--- src/rtl/nibble_add_sequencer.sv ---
`default_nettype none
// ============================================================================
// Module   : nibble_add_sequencer
// Function : Sequences a wide add through an external 4-bit combinational
//            adder, one nibble per cycle, LSB nibble first.
// Option   : NIBBLE_SEQ_SUB_EN adds inSub (A - B via inverted B, carry-in 1).
// Revision : 1.0 - initial release
// ============================================================================
module nibble_add_sequencer #(
    parameter int NIBBLES = 4
) (
    input  logic                   clk,
    input  logic                   rst,
    input  logic                   inStart,
    input  logic [4*NIBBLES-1:0]   inA,
    input  logic [4*NIBBLES-1:0]   inB,
    input  logic                   carryIn,
`ifdef NIBBLE_SEQ_SUB_EN
    input  logic                   inSub,
`endif
    output logic                   inReady,
    output logic [3:0]             nibA,
    output logic [3:0]             nibB,
    output logic                   nibCarryIn,
    input  logic [3:0]             nibSum,
    input  logic                   nibCarryOut,
    output logic                   outValid,
    input  logic                   outReady,
    output logic [4*NIBBLES-1:0]   sum,
    output logic                   carryOut
);

    localparam int W    = 4 * NIBBLES;
    localparam int IDXW = $clog2(NIBBLES);
    localparam logic [IDXW-1:0] c_LastIdx = IDXW'(NIBBLES - 1);

    typedef enum logic [1:0] {
        S_IDLE = 2'd0,
        S_RUN  = 2'd1,
        S_DONE = 2'd2
    } stateT;

    stateT             r_state;
    stateT             w_nextState;
    logic              w_accept;
    logic              w_last;

    logic [W-1:0]      r_opA;
    logic [W-1:0]      r_opB;
    logic              r_cin;
    logic              r_carry;
    logic [IDXW-1:0]   r_index;
    logic [W-1:0]      r_sum;
    logic              r_carryOut;
    logic [3:0]        w_bNib;
    logic              w_invB;

`ifdef NIBBLE_SEQ_SUB_EN
    logic              r_sub;
    assign w_invB = r_sub;
`else
    assign w_invB = 1'b0;
`endif

    assign w_bNib   = r_opB[{r_index, 2'b00} +: 4];
    assign w_last   = (r_index == c_LastIdx);
    assign sum      = r_sum;
    assign carryOut = r_carryOut;

    always_ff @(posedge clk) begin
        if (rst) begin
            r_state <= S_IDLE;
        end else begin
            r_state <= w_nextState;
        end
    end

    // Start and completion handshakes are mutually exclusive by state,
    // so a start coinciding with outReady in DONE is never accepted.
    always_comb begin
        w_nextState = r_state;
        w_accept    = 1'b0;
        inReady     = 1'b0;
        outValid    = 1'b0;
        nibA        = 4'd0;
        nibB        = 4'd0;
        nibCarryIn  = 1'b0;
        case (r_state)
            S_IDLE: begin
                inReady = 1'b1;
                if (inStart) begin
                    w_accept    = 1'b1;
                    w_nextState = S_RUN;
                end
            end
            S_RUN: begin
                nibA       = r_opA[{r_index, 2'b00} +: 4];
                nibB       = w_invB ? ~w_bNib : w_bNib;
                nibCarryIn = (r_index == '0) ? r_cin : r_carry;
                if (w_last) begin
                    w_nextState = S_DONE;
                end
            end
            S_DONE: begin
                outValid = 1'b1;
                if (outReady) begin
                    w_nextState = S_IDLE;
                end
            end
            default: begin
                w_nextState = S_IDLE;
            end
        endcase
    end

    always_ff @(posedge clk) begin
        if (rst) begin
            r_opA      <= '0;
            r_opB      <= '0;
            r_cin      <= 1'b0;
            r_carry    <= 1'b0;
            r_index    <= '0;
            r_sum      <= '0;
            r_carryOut <= 1'b0;
`ifdef NIBBLE_SEQ_SUB_EN
            r_sub      <= 1'b0;
`endif
        end else begin
            if (w_accept) begin
                r_opA   <= inA;
                r_opB   <= inB;
                r_index <= '0;
`ifdef NIBBLE_SEQ_SUB_EN
                r_sub   <= inSub;
                r_cin   <= inSub | carryIn;
`else
                r_cin   <= carryIn;
`endif
            end
            if (r_state == S_RUN) begin
                r_sum[{r_index, 2'b00} +: 4] <= nibSum;
                r_carry <= nibCarryOut;
                if (w_last) begin
                    r_carryOut <= nibCarryOut;
                    r_index    <= '0;
                end else begin
                    r_index    <= r_index + 1'b1;
                end
            end
        end
    end

endmodule
`default_nettype wire
--- config.mk ---
export PLATFORM = asap7
export DESIGN_NAME = nibble_add_sequencer
export DESIGN_NICKNAME = d
export VERILOG_FILES = /design/src/rtl/nibble_add_sequencer.sv
export SDC_FILE = /design/constraint.sdc
export NUM_CORES = 1
export LEC_CHECK = 0
export BUFFER_PORTS_ARGS = -buffer_cell BUFx2_ASAP7_75t_R
export CORE_MARGIN = 0.5
export CORE_UTILIZATION = 49
export CORNER = BC
export DETAILED_ROUTE_END_ITERATION = 8
export PLACE_DENSITY = 0.78
export SETUP_SLACK_MARGIN = 20.0
export SLEW_MARGIN = 10
export SYNTH_ARGS = -nofsm -noshare
export SYNTH_HDL_FRONTEND = slang
export SYNTH_SLANG_ARGS = --single-unit
--- constraint.sdc ---
# times in ps, capacitances in fF
create_clock -name clk -period 155 [get_ports clk]
set_input_delay 15.5 -clock clk [delete_from_list [all_inputs] [get_ports clk]]
set_output_delay 15.5 -clock clk [all_outputs]
set_load 1 [all_outputs]
After elaboration in Yosys (flattened, before gate mapping) --
Cells that the tools add are included.
Storage, ports and cells: register bits after elaboration 55, bits of input ports 42, output and inout bits 28, logic and storage cells 41
Cells by class: add/subtract/negate cells 2, eq/ne operators 6, shift operators 4, multiplexer cells 16, reduce and logical (&&, ||, !) cells 5
Operator list (count):
- 16-bit by 5-bit variable part select with 4-bit output | 2
- 16-bit bitwise mux | 1
- 4-bit by 6-bit variable shift with 16-bit output (first input constant) | 1
- 4-bit by 6-bit variable part select with 16-bit output | 1
- 2-bit 2-to-1 mux | 6
- 4-bit 2-to-1 mux | 2
- 1-bit 2-to-1 mux | 6
- 2-bit inequality test (second input constant) | 3
- 4-bit negator with 6-bit output | 1
- 2-bit one-hot mux with 3 select lines | 1
- 2-bit equality test (second input constant) | 2
- 2-bit logical NOT | 2
- 3-bit AND reduction | 1
- 2-bit by 1-bit adder with 2-bit output (second input constant) | 1
- 2-bit by 1-bit equality test with 1-bit output (second input constant) | 1
- 2-bit AND reduction | 1
- 2-bit nonzero test | 1

Longest topological paths before layout --
Gate-level depths: netlist (run 1).
depth in word-level cells 4, gate-level depth with buffers 6, mapped depth without buffers 4

Least setup slack after synthesis (run 1) --
Ideal clock, no wire load.
path type register to register, start point register r_state[1], end point register r_index[1], library setup time 15.2 ps, arrival time 143.8 ps, required time 139.8 ps, path slack -4.0 ps, stages on the path, launching flop included 6, path buffers 1, clock period less this slack 159.0 ps, cell sequence DFFHQNx1 > INVx2 > OR4x1 > BUFx6f > OA211x2 > NOR2x2
On the way: longest elaborated chain between the ends 3, elaborated cells between the ends (all ways) 5, those cells by class eq/ne (1); mux (2); reduce/logical (2)
RTL lines:
- from (decl) | RTL line 43 | stateT r_state;
- from (signal assigned) | RTL line 74 | r_state <= w_nextState;
- 2-bit logical NOT | RTL line 88 | case (r_state)
- 1-bit 2-to-1 mux | RTL line 88
- 2-bit nonzero test (no line)
- to (signal assigned) | RTL line 147 | r_index <= r_index + 1'b1;
- to (decl) | RTL line 52 | logic [IDXW-1:0] r_index;
Several ways; a longest one is shown, not always the timed one. A chain may end at the register's enable or synchronous reset.

Worst setup path in the final report (run 1) --
start point register r_index[0], end point output nibA[2]
On the way: longest elaborated chain between the ends 2
RTL lines:
- 16-bit by 5-bit variable part select with 4-bit output | RTL line 97 | nibA = r_opA[{r_index, 2'b00} +: 4];
- 4-bit 2-to-1 mux | RTL line 88
- to (decl) | RTL line 22 | output logic [3:0] nibA,
Every way passes these cells.

==> results.json, run 1 <==
{
  "yosys_register_bits": 55,
  "hold_viol_final": 0,
  "die_area_sq_um": 93.3,
  "synth.most_common_cell": "OA211x2",
  "die_w_um": 9.66,
  "drc": 0,
  "gr-total-overflow": 0,
  "vias": 3401,
  "grt_max_degree": 30,
  "synthArstFlopShare": 0,
  "grt_pass1_wl_mm": 1.33,
  "yosys-top-cells-area": "DFFHQNx1, OA211x2, NAND2x1",
  "ios": 70,
  "synth_top_cell_by_area": "DFFHQNx1",
  "r2r-end": "sum[11]",
  "worst_pin_slew_ps": 58.4,
  "peakVddDrop_v": 0.00613,
  "grtUsageTotal": 0.117,
  "antenna_left": 0,
  "crit_fanout": 9,
  "yosysSeqAreaShare": 0.436,
  "period_share": 1.34,
  "clock_latency_ps": 44,
  "synth_cell_types": 21,
  "max-cap-violations": 0,
  "fmax_mhz": 4820,
  "power.density_nw_per_um2": 22800,
  "clk_pin_slew_worst_paths_ps": 36,
  "insertedDiodeCount": 0,
  "design.core.area_sq_um": 71.9,
  "synth_area_per_cell_sq_um": 0.130,
  "place.gp.congestion": 0.525,
  "worst_slack_ps": -52.3,
  "area_delta_synth_final_pct": 48.8,
  "start_kind": "flip-flop",
  "min_path_cells": 3,
  "wl_per_cell_um": 1.79,
  "synth_area_sq_um": 36.8,
  "cts_root_buf": "BUFx2",
  "holdWs_ps": 1.93,
  "dr.pass1.iters": 4,
  "leakage_nw": 38.1,
  "cp-end-kind": "output pin",
  "cp_top_family": "flip-flops",
  "yosysWarnings": 1,
  "synth_cells": 283,
  "worstRegToRegCells": 7,
  "arrival_ps": 192,
  "relSlewSlack": 0.818,
  "critical_path_class": "flip-flop to output pin",
  "drt_iter0_drc": 68,
  "ys.flop_type": "DFFHQNx1",
  "fillers": 326,
  "violations": "negative setup slack",
  "cp_slowest_cell": "DFFHQNx1",
  "grt_pass1_vias": 3021,
  "cts_buffer_depth": 2,
  "rsz0062_at_grt": "true",
  "clock_sinks": 55,
  "rrSetupSlack_ps": -25,
  "min_from": "inA[3]",
  "min_to": "r_opA[3]",
  "crit_buf_inv": 3,
  "cts_tree": "built",
  "total_power_w": 0.00125,
  "synth_common_cells": "OA211x2, DFFHQNx1, NAND2x1, INVx1, AO21x1",
  "skew_ps": 4.44,
  "slew_violations": 0,
  "cp-startpoint": "r_index[0]",
  "max_stage_delay_ps": 47,
  "synth_top_area_share": 0.436,
  "drive_gt1_frac": 0.641,
  "cts_buffers": 5,
  "routed_wl_um": 933,
  "die_h_um": 9.66,
  "syn-num-nets": 325,
  "dp_slack_ps": -4.79,
  "finalSetupViolCount": 63,
  "initial_core_util": 0.511,
  "status": "finished, violations left",
  "nets": 500,
  "fin_crit_ps": 207,
  "path_cells": "BUFx6f -> BUFx12f -> NAND2x1 -> OA211x2 -> OA21x2 -> BUFx3",
  "hpwl_um": 490,
  "crit_required_ps": 140,
  "r2r-start": "r_state[0]",
  "hold_path.class": "input port to flip-flop",
  "io_buffers": 69,
  "viasPerCell": 6.53,
  "ctsHtreeMaxLevel": 2,
  "rows": 31
}
==> worst max path at each step <==
stage / to / slack [ps] / cells after the start
floorplan: sum[12] / 4 / 5
global placement: sum[10] / -2 / 5
detailed placement: sum[10] / -5 / 5
CTS: nibA[1] / -49 / 6
global route: nibA[3] / -58 / 6
finish: nibA[2] / -52 / 6
==> flip-flops by register name (all words and copies together) (netlist names) <==
register	flops
r_carry	1
r_index	2
r_opA	16
r_cin	1
carryOut	1
r_state	2
r_opB	16
sum	16
==> worst reg2reg max path, delay by kind of cell, from the launching register on <==
family                 cells  stage delay, ps
buffers and inverters      4              53
AND/OR/NAND/NOR            2              52
flip-flops                 1              48
AO/OA/AOI/OAI              1              21
==> metal layers <==
metal / wire, um / global-route usage / share of wire
M2: 305 / 0.258 / 0.33
M3: 486 / 0.236 / 0.52
M4: 105 / 0.0332 / 0.11
M5: 35 / 0.0420 / 0.038
M6: 1 / 0 / 0.0011
M7: 0 / 0 / 0
==> report_power, final <==
part	internal, W	total [W]	switching [W]
combinational	0.000218	0.000358	0.000140
sequential	0.000581	0.000605	0.0000240
clock	0.000108	0.000283	0.000175
==> logic make-up (layout without fill, tap and decap cells) <==
logic type,after synthesis,in the layout,synth area share
simple gates,65,66,0.161
buf+inv,64,239,0.106
flops,55,55,0.436
compound gates,99,99,0.297
==> stage by stage <==
stage / instances / TNS, ps / area, sq um / utilization
floorplan: 283 / 0 / 37.2 / -
global placement: 412 / -8.41 / 43.9 / 0.611
detailed placement: 412 / -28.3 / 43.9 / 0.611
CTS: 483 / -628 / 51.4 / 0.716
global route: 521 / -1606 / 54.7 / 0.761
finish: 521 / -1346 / 54.7 / 0.761
==> what timing repair did <==
action                                 in CTS  in global routing
gates resized for setup                    52                 11
hold buffers                               42                 33
setup endpoints to repair                  64                 65
gates cloned                               11                  0
endpoints found under the hold margin      53                 33
setup buffers                              10                  5
pin swaps                                   7                 10
==> layout by cell type (no fill, tap or decap), types with 2 or more instances in the layout <==
cell type    n
AO21x1      17
DFFHQNx1    52
BUFx6f      24
BUFx3       25
OR3x1        3
OA21x2      10
OR4x1        2
NAND2x2      4
DFFHQNx2     3
BUFx2      141
INVx2        2
OA211x2     69
NAND2x1     49
AND2x4       2
BUFx12f      5
INVx1       37
AOI21x1      2
==> area by class of cell <==
class / count / area [sq um] / area share
clock buffer: 7 / 0.714 / 0.0131
clock inverter: 1 / 0.0729 / 0.00133
inverter: 40 / 1.84 / 0.0336
multi-input combinational: 165 / 17.2 / 0.314
sequential: 55 / 16.1 / 0.294
tap: 62 / 1.81 / 0.0331
timing repair buffer: 191 / 17.0 / 0.311
Power figures use the tool's default switching activity.
==> run 2: changes to the inputs <==
- CORE_UTILIZATION: 49 -> 54
- PLACE_DENSITY: 0.78 -> 0.81
- clock period: 155 -> 210 ps (I/O delays scaled with it)
==> results.json, run 2 (same netlist as run 1, synthesis figures left out) <==
{
  "place.gp.congestion": 0.529,
  "cp_slowest_cell": "DFFHQNx2",
  "p_seq_frac": 0.540,
  "skew_ps": 4.05,
  "wl_per_cell_um": 1.53,
  "grtUsagem3": 0.209,
  "clock_sinks": 55,
  "max_stage_delay_ps": 52,
  "grt_pass1_wl_mm": 1.17,
  "cp_top_family": "flip-flops",
  "layout_common_cells": "BUFx2, OA211x2, DFFHQNx1",
  "drive_gt1_frac": 0.568,
  "clk_pin_slew_worst_paths_ps": 34,
  "min_from": "outReady",
  "grt_pass1_vias": 2831,
  "dr.pass1.iters": 3,
  "dp_slack_ps": 33.3,
  "crit_required_ps": 189,
  "arrival_ps": 185,
  "period_share": 0.981,
  "crit_buf_inv": 2,
  "cp-startpoint": "r_index[0]",
  "gr-usage-m4": 0.0313,
  "cts_buffer_depth": 2,
  "hpwl_um": 450,
  "p_clk_frac": 0.222,
  "worst_slack_ps": 4.03,
  "crit_fanout": 18,
  "path_cells": "BUFx6f -> NAND2x1 -> OA211x2 -> OA21x2 -> BUFx2",
  "tns_ps": 0,
  "drc": 0,
  "cts_root_buf": "BUFx2",
  "vias": 2873,
  "initial_core_util": 0.553,
  "total_power_w": 0.000824,
  "fin_crit_ps": 206,
  "power.density_nw_per_um2": 17600,
  "rsz0062_at_grt": "true",
  "r2r-start": "r_index[0]",
  "rows": 30,
  "clock_latency_ps": 42,
  "antenna_left": 0,
  "hold_path.class": "input port to flip-flop",
  "r2r-end": "r_index[1]",
  "cp-end-kind": "output pin",
  "ctsHtreeMaxLevel": 2,
  "cts_tree": "built",
  "stdcell_count": 451,
  "insertedDiodeCount": 0,
  "start_kind": "flip-flop",
  "peakVddDrop_v": 0.00463,
  "viasPerCell": 6.37,
  "dp.cells": 394,
  "relSlewSlack": 0.765,
  "swShare": 0.270,
  "ios": 70,
  "final_common_cell": "BUFx2",
  "design.core.area_sq_um": 66.5,
  "grt.m2_usage": 0.231,
  "internal_power_w": 0.000602,
  "worstRegToRegCells": 5,
  "worst_pin_slew_ps": 75.4,
  "grtUsageTotal": 0.103,
  "area_delta_synth_final_pct": 27.3,
  "io_buffers": 69,
  "critical_path_class": "flip-flop to output pin",
  "nets": 432,
  "gr-total-overflow": 0,
  "crit_path_end": "nibB[2]",
  "leakage_nw": 29.4,
  "p_switching_w": 0.000222,
  "drt_iter0_drc": 62,
  "combPwrFrac": 0.238,
  "cts_buffers": 5,
  "hold_viol_final": 0,
  "status": "complete, no violations",
  "crit_cells": 5,
  "grt_max_degree": 36,
  "die_area_sq_um": 85.6,
  "routed_wl_um": 690,
  "fmax_mhz": 4860,
  "grt_busiest_layer": "M2",
  "slew_violations": 0,
  "max-cap-violations": 0,
  "die_w_um": 9.25,
  "finish.utilization": 0.704,
  "finalSetupViolCount": 0,
  "die_h_um": 9.25,
  "rrSetupSlack_ps": 18
}
[run 2: per-layer routing]
| metal | vias up | wire, um |
|---|---|---|
| M7 | - | 0 |
| M6 | 0 | 0 |
| M5 | 2 | 24 |
| M4 | 42 | 72 |
| M3 | 185 | 332 |
| M2 | 1467 | 259 |
| M1 | 1177 | - |
[run 2: power groups by stage]
| stage | Sequential, W | Clock, W | Combinational, W |
|---|---|---|---|
| finish | 0.000445 | 0.000183 | 0.000196 |
| global route | 0.000447 | 0.000194 | 0.000205 |
| CTS | 0.000445 | 0.000184 | 0.000190 |
| detailed placement | 0.000461 | 0 | 0.000167 |
| global placement | 0.000461 | 0 | 0.000166 |
| floorplan | 0.000458 | 0 | 0.000138 |
[run 2: timing repair]
item                                   4_1_cts  5_1_grt
endpoints found under the hold margin       53        0
hold buffers                                42        0
cloned                                       0        0
gates resized for setup                      6        6
setup endpoints to repair                    9        9
setup buffers                                3        4
[run 2: worst min path at each step]
| stage | endpoint | cells after the start | slack (ps) |
|---|---|---|---|
| floorplan | r_state[0] | 1 | 16 |
| global placement | r_state[0] | 2 | 35 |
| detailed placement | r_state[0] | 2 | 35 |
| CTS | r_state[1] | 4 | 5 |
| global route | r_state[1] | 4 | 4 |
| finish | r_state[1] | 4 | 6 |
[run 2: per-stage QoR]
stage / hold slack, ps / area [sq um]
after floorplan: 15.7 / 36.8
after global placement: 35.1 / 42.0
after detailed placement: 35.1 / 42.0
after CTS: 4.53 / 46.2
after global routing: 3.60 / 46.8
final: 5.93 / 46.8
[run 2: worst min-delay path: stages]
cell     delay (ps)
BUFx2            10
BUFx2            12
OR3x1            12
AOI21x1           7
[run 2: layout make-up]
cell class	instances	area, sq um
clock buffers	8	0.671
multi-input cells	164	16.9
well taps	60	1.75
repair buffers	124	9.58
flip-flops and latches	55	16.1
fillers	322	19.7
inverters	40	1.78
==> run 3: changes to the inputs <==
==> constraint.sdc (replaced) <==
# times in ps, capacitances in fF
create_clock -name clk -period 210 [get_ports clk]
set_input_delay 21 -clock clk [delete_from_list [all_inputs] [get_ports clk]]
set_output_delay 21 -clock clk [all_outputs]
set_load 10 [all_outputs]
==> results.json, run 3 (same netlist as run 1, synthesis figures left out) <==
{
  "status": "finished, violations left",
  "violations": "negative setup slack",
  "place.gp.congestion": 0.527,
  "stdcell_count": 457,
  "drt_iter0_drc": 52,
  "cts_buffer_depth": 2,
  "critical_path_class": "flip-flop to output pin",
  "worst_slack_ps": -5.36,
  "rows": 30,
  "arrival_ps": 194,
  "grt_max_degree": 40,
  "wl_per_cell_um": 1.62,
  "clk_pin_slew_worst_paths_ps": 37,
  "fillers": 339,
  "cts_buffers": 5,
  "viasPerCell": 6.51,
  "hold_viol_final": 0,
  "power.density_nw_per_um2": 19200,
  "cp-end-kind": "output pin",
  "worst_pin_slew_ps": 60.2,
  "grtUsageTotal": 0.109,
  "layout_common_cells": "BUFx2, OA211x2, DFFHQNx1",
  "vias": 2976,
  "cts_root_buf": "BUFx2",
  "final_common_cell": "BUFx2",
  "skew_ps": 4.66,
  "drive_gt1_frac": 0.582,
  "cts_tree": "built",
  "initial_core_util": 0.553,
  "slew_violations": 0,
  "cp_slowest_cell": "DFFHQNx2",
  "antenna_left": 0,
  "fin_crit_ps": 215,
  "ios": 70,
  "path_cells": "BUFx6f -> NAND2x1 -> OA211x2 -> OA21x2 -> BUFx3",
  "die_h_um": 9.25,
  "start_kind": "flip-flop",
  "insertedDiodeCount": 0,
  "ctsHtreeMaxLevel": 2,
  "die_area_sq_um": 85.6,
  "total_power_w": 0.000940,
  "area_delta_synth_final_pct": 33.0,
  "hpwl_um": 481,
  "crit_required_ps": 189,
  "fmax_mhz": 4640,
  "clock_latency_ps": 44,
  "dr.pass1.iters": 4,
  "period_share": 1.03,
  "peakVddDrop_v": 0.00549,
  "finalSetupViolCount": 8,
  "design.core.area_sq_um": 66.5,
  "relSlewSlack": 0.812,
  "rsz0062_at_grt": "true",
  "dp.cells": 398,
  "gr-total-overflow": 0,
  "leakage_nw": 32.3,
  "nets": 438,
  "drc": 0,
  "grt_pass1_wl_mm": 1.23,
  "hold_path.class": "input port to flip-flop",
  "routed_wl_um": 741,
  "max-cap-violations": 0,
  "die_w_um": 9.25,
  "crit_fanout": 5,
  "io_buffers": 69,
  "clock_sinks": 55,
  "max_stage_delay_ps": 56,
  "finish.utilization": 0.735,
  "grt_pass1_vias": 2896
}
==> run 3: critical path: cells and delay by family, from the launching register on <==
kind                   cells  cell delay, ps
and+or+nand+nor            1               7
buffers and inverters      2              39
DFF                        1              56
AOI/OAI and AO/OA          2              44
==> run 3: worst paths after layout <==
check	depth (start not counted)	from	end	slack, ps
max	5	r_index[0]	nibB[1]	-5
min	4	outReady	r_state[1]	5
max reg2reg	8	r_state[0]	r_opA[14]	25
min reg2reg	2	r_carry	r_carry	58
==> run 3: cell type report <==
cell class	instances	area, sq um	area share
clock buffers	7	0.919	0.0188
clock inverters	1	0.102	0.00209
repair buffers	130	11.2	0.229
inverters	40	1.78	0.0364
multi-input cells	164	17.1	0.349
well taps	60	1.75	0.0358
flip-flops and latches	55	16.1	0.329
==> run 3: power breakdown <==
| part | internal, W | switching [W] |
|---|---|---|
| clock | 0.000113 | 0.000135 |
| sequential | 0.000429 | 0.0000182 |
| combinational | 0.000127 | 0.000119 |
| total | 0.000669 | 0.000272 |
==> run 3: stage by stage <==
stage / setup TNS (ps) / area [sq um] / hold WS, ps / worst slack [ps]
2_1_floorplan: 0 / 36.8 / 15.7 / 42.6
3_3_place_gp: 0 / 42.4 / 35.3 / 37.4
3_5_place_dp: 0 / 42.4 / 35.7 / 33.9
4_1_cts: -34.4 / 47.5 / 3.81 / -5.23
5_1_grt: -58.2 / 48.9 / 3.38 / -9.05
6_report: -19.5 / 48.9 / 4.94 / -5.36
==> run 3: what timing repair did <==
| item | 4_1_cts | 5_1_grt |
|---|---|---|
| hold buffers | 41 | 0 |
| setup endpoints to repair | 10 | 17 |
| gates cloned | 3 | 0 |
| setup buffers | 3 | 4 |
| gates resized for setup | 30 | 27 |
| pin swaps | 1 | 0 |
| hold endpoints to repair | 53 | 0 |
==> run 3: layer usage <==
| layer | global-route usage | share of wire | routed length (um) | vias to the layer above |
|---|---|---|---|---|
| M1 | - | - | - | 1189 |
| M2 | 0.225 | 0.37 | 275 | 1557 |
| M3 | 0.240 | 0.51 | 379 | 189 |
| M4 | 0.0341 | 0.089 | 66 | 41 |
| M5 | 0.0266 | 0.027 | 20 | 0 |
| M6 | 0 | 0 | 0 | 0 |
| M7 | 0 | 0 | 0 | - |
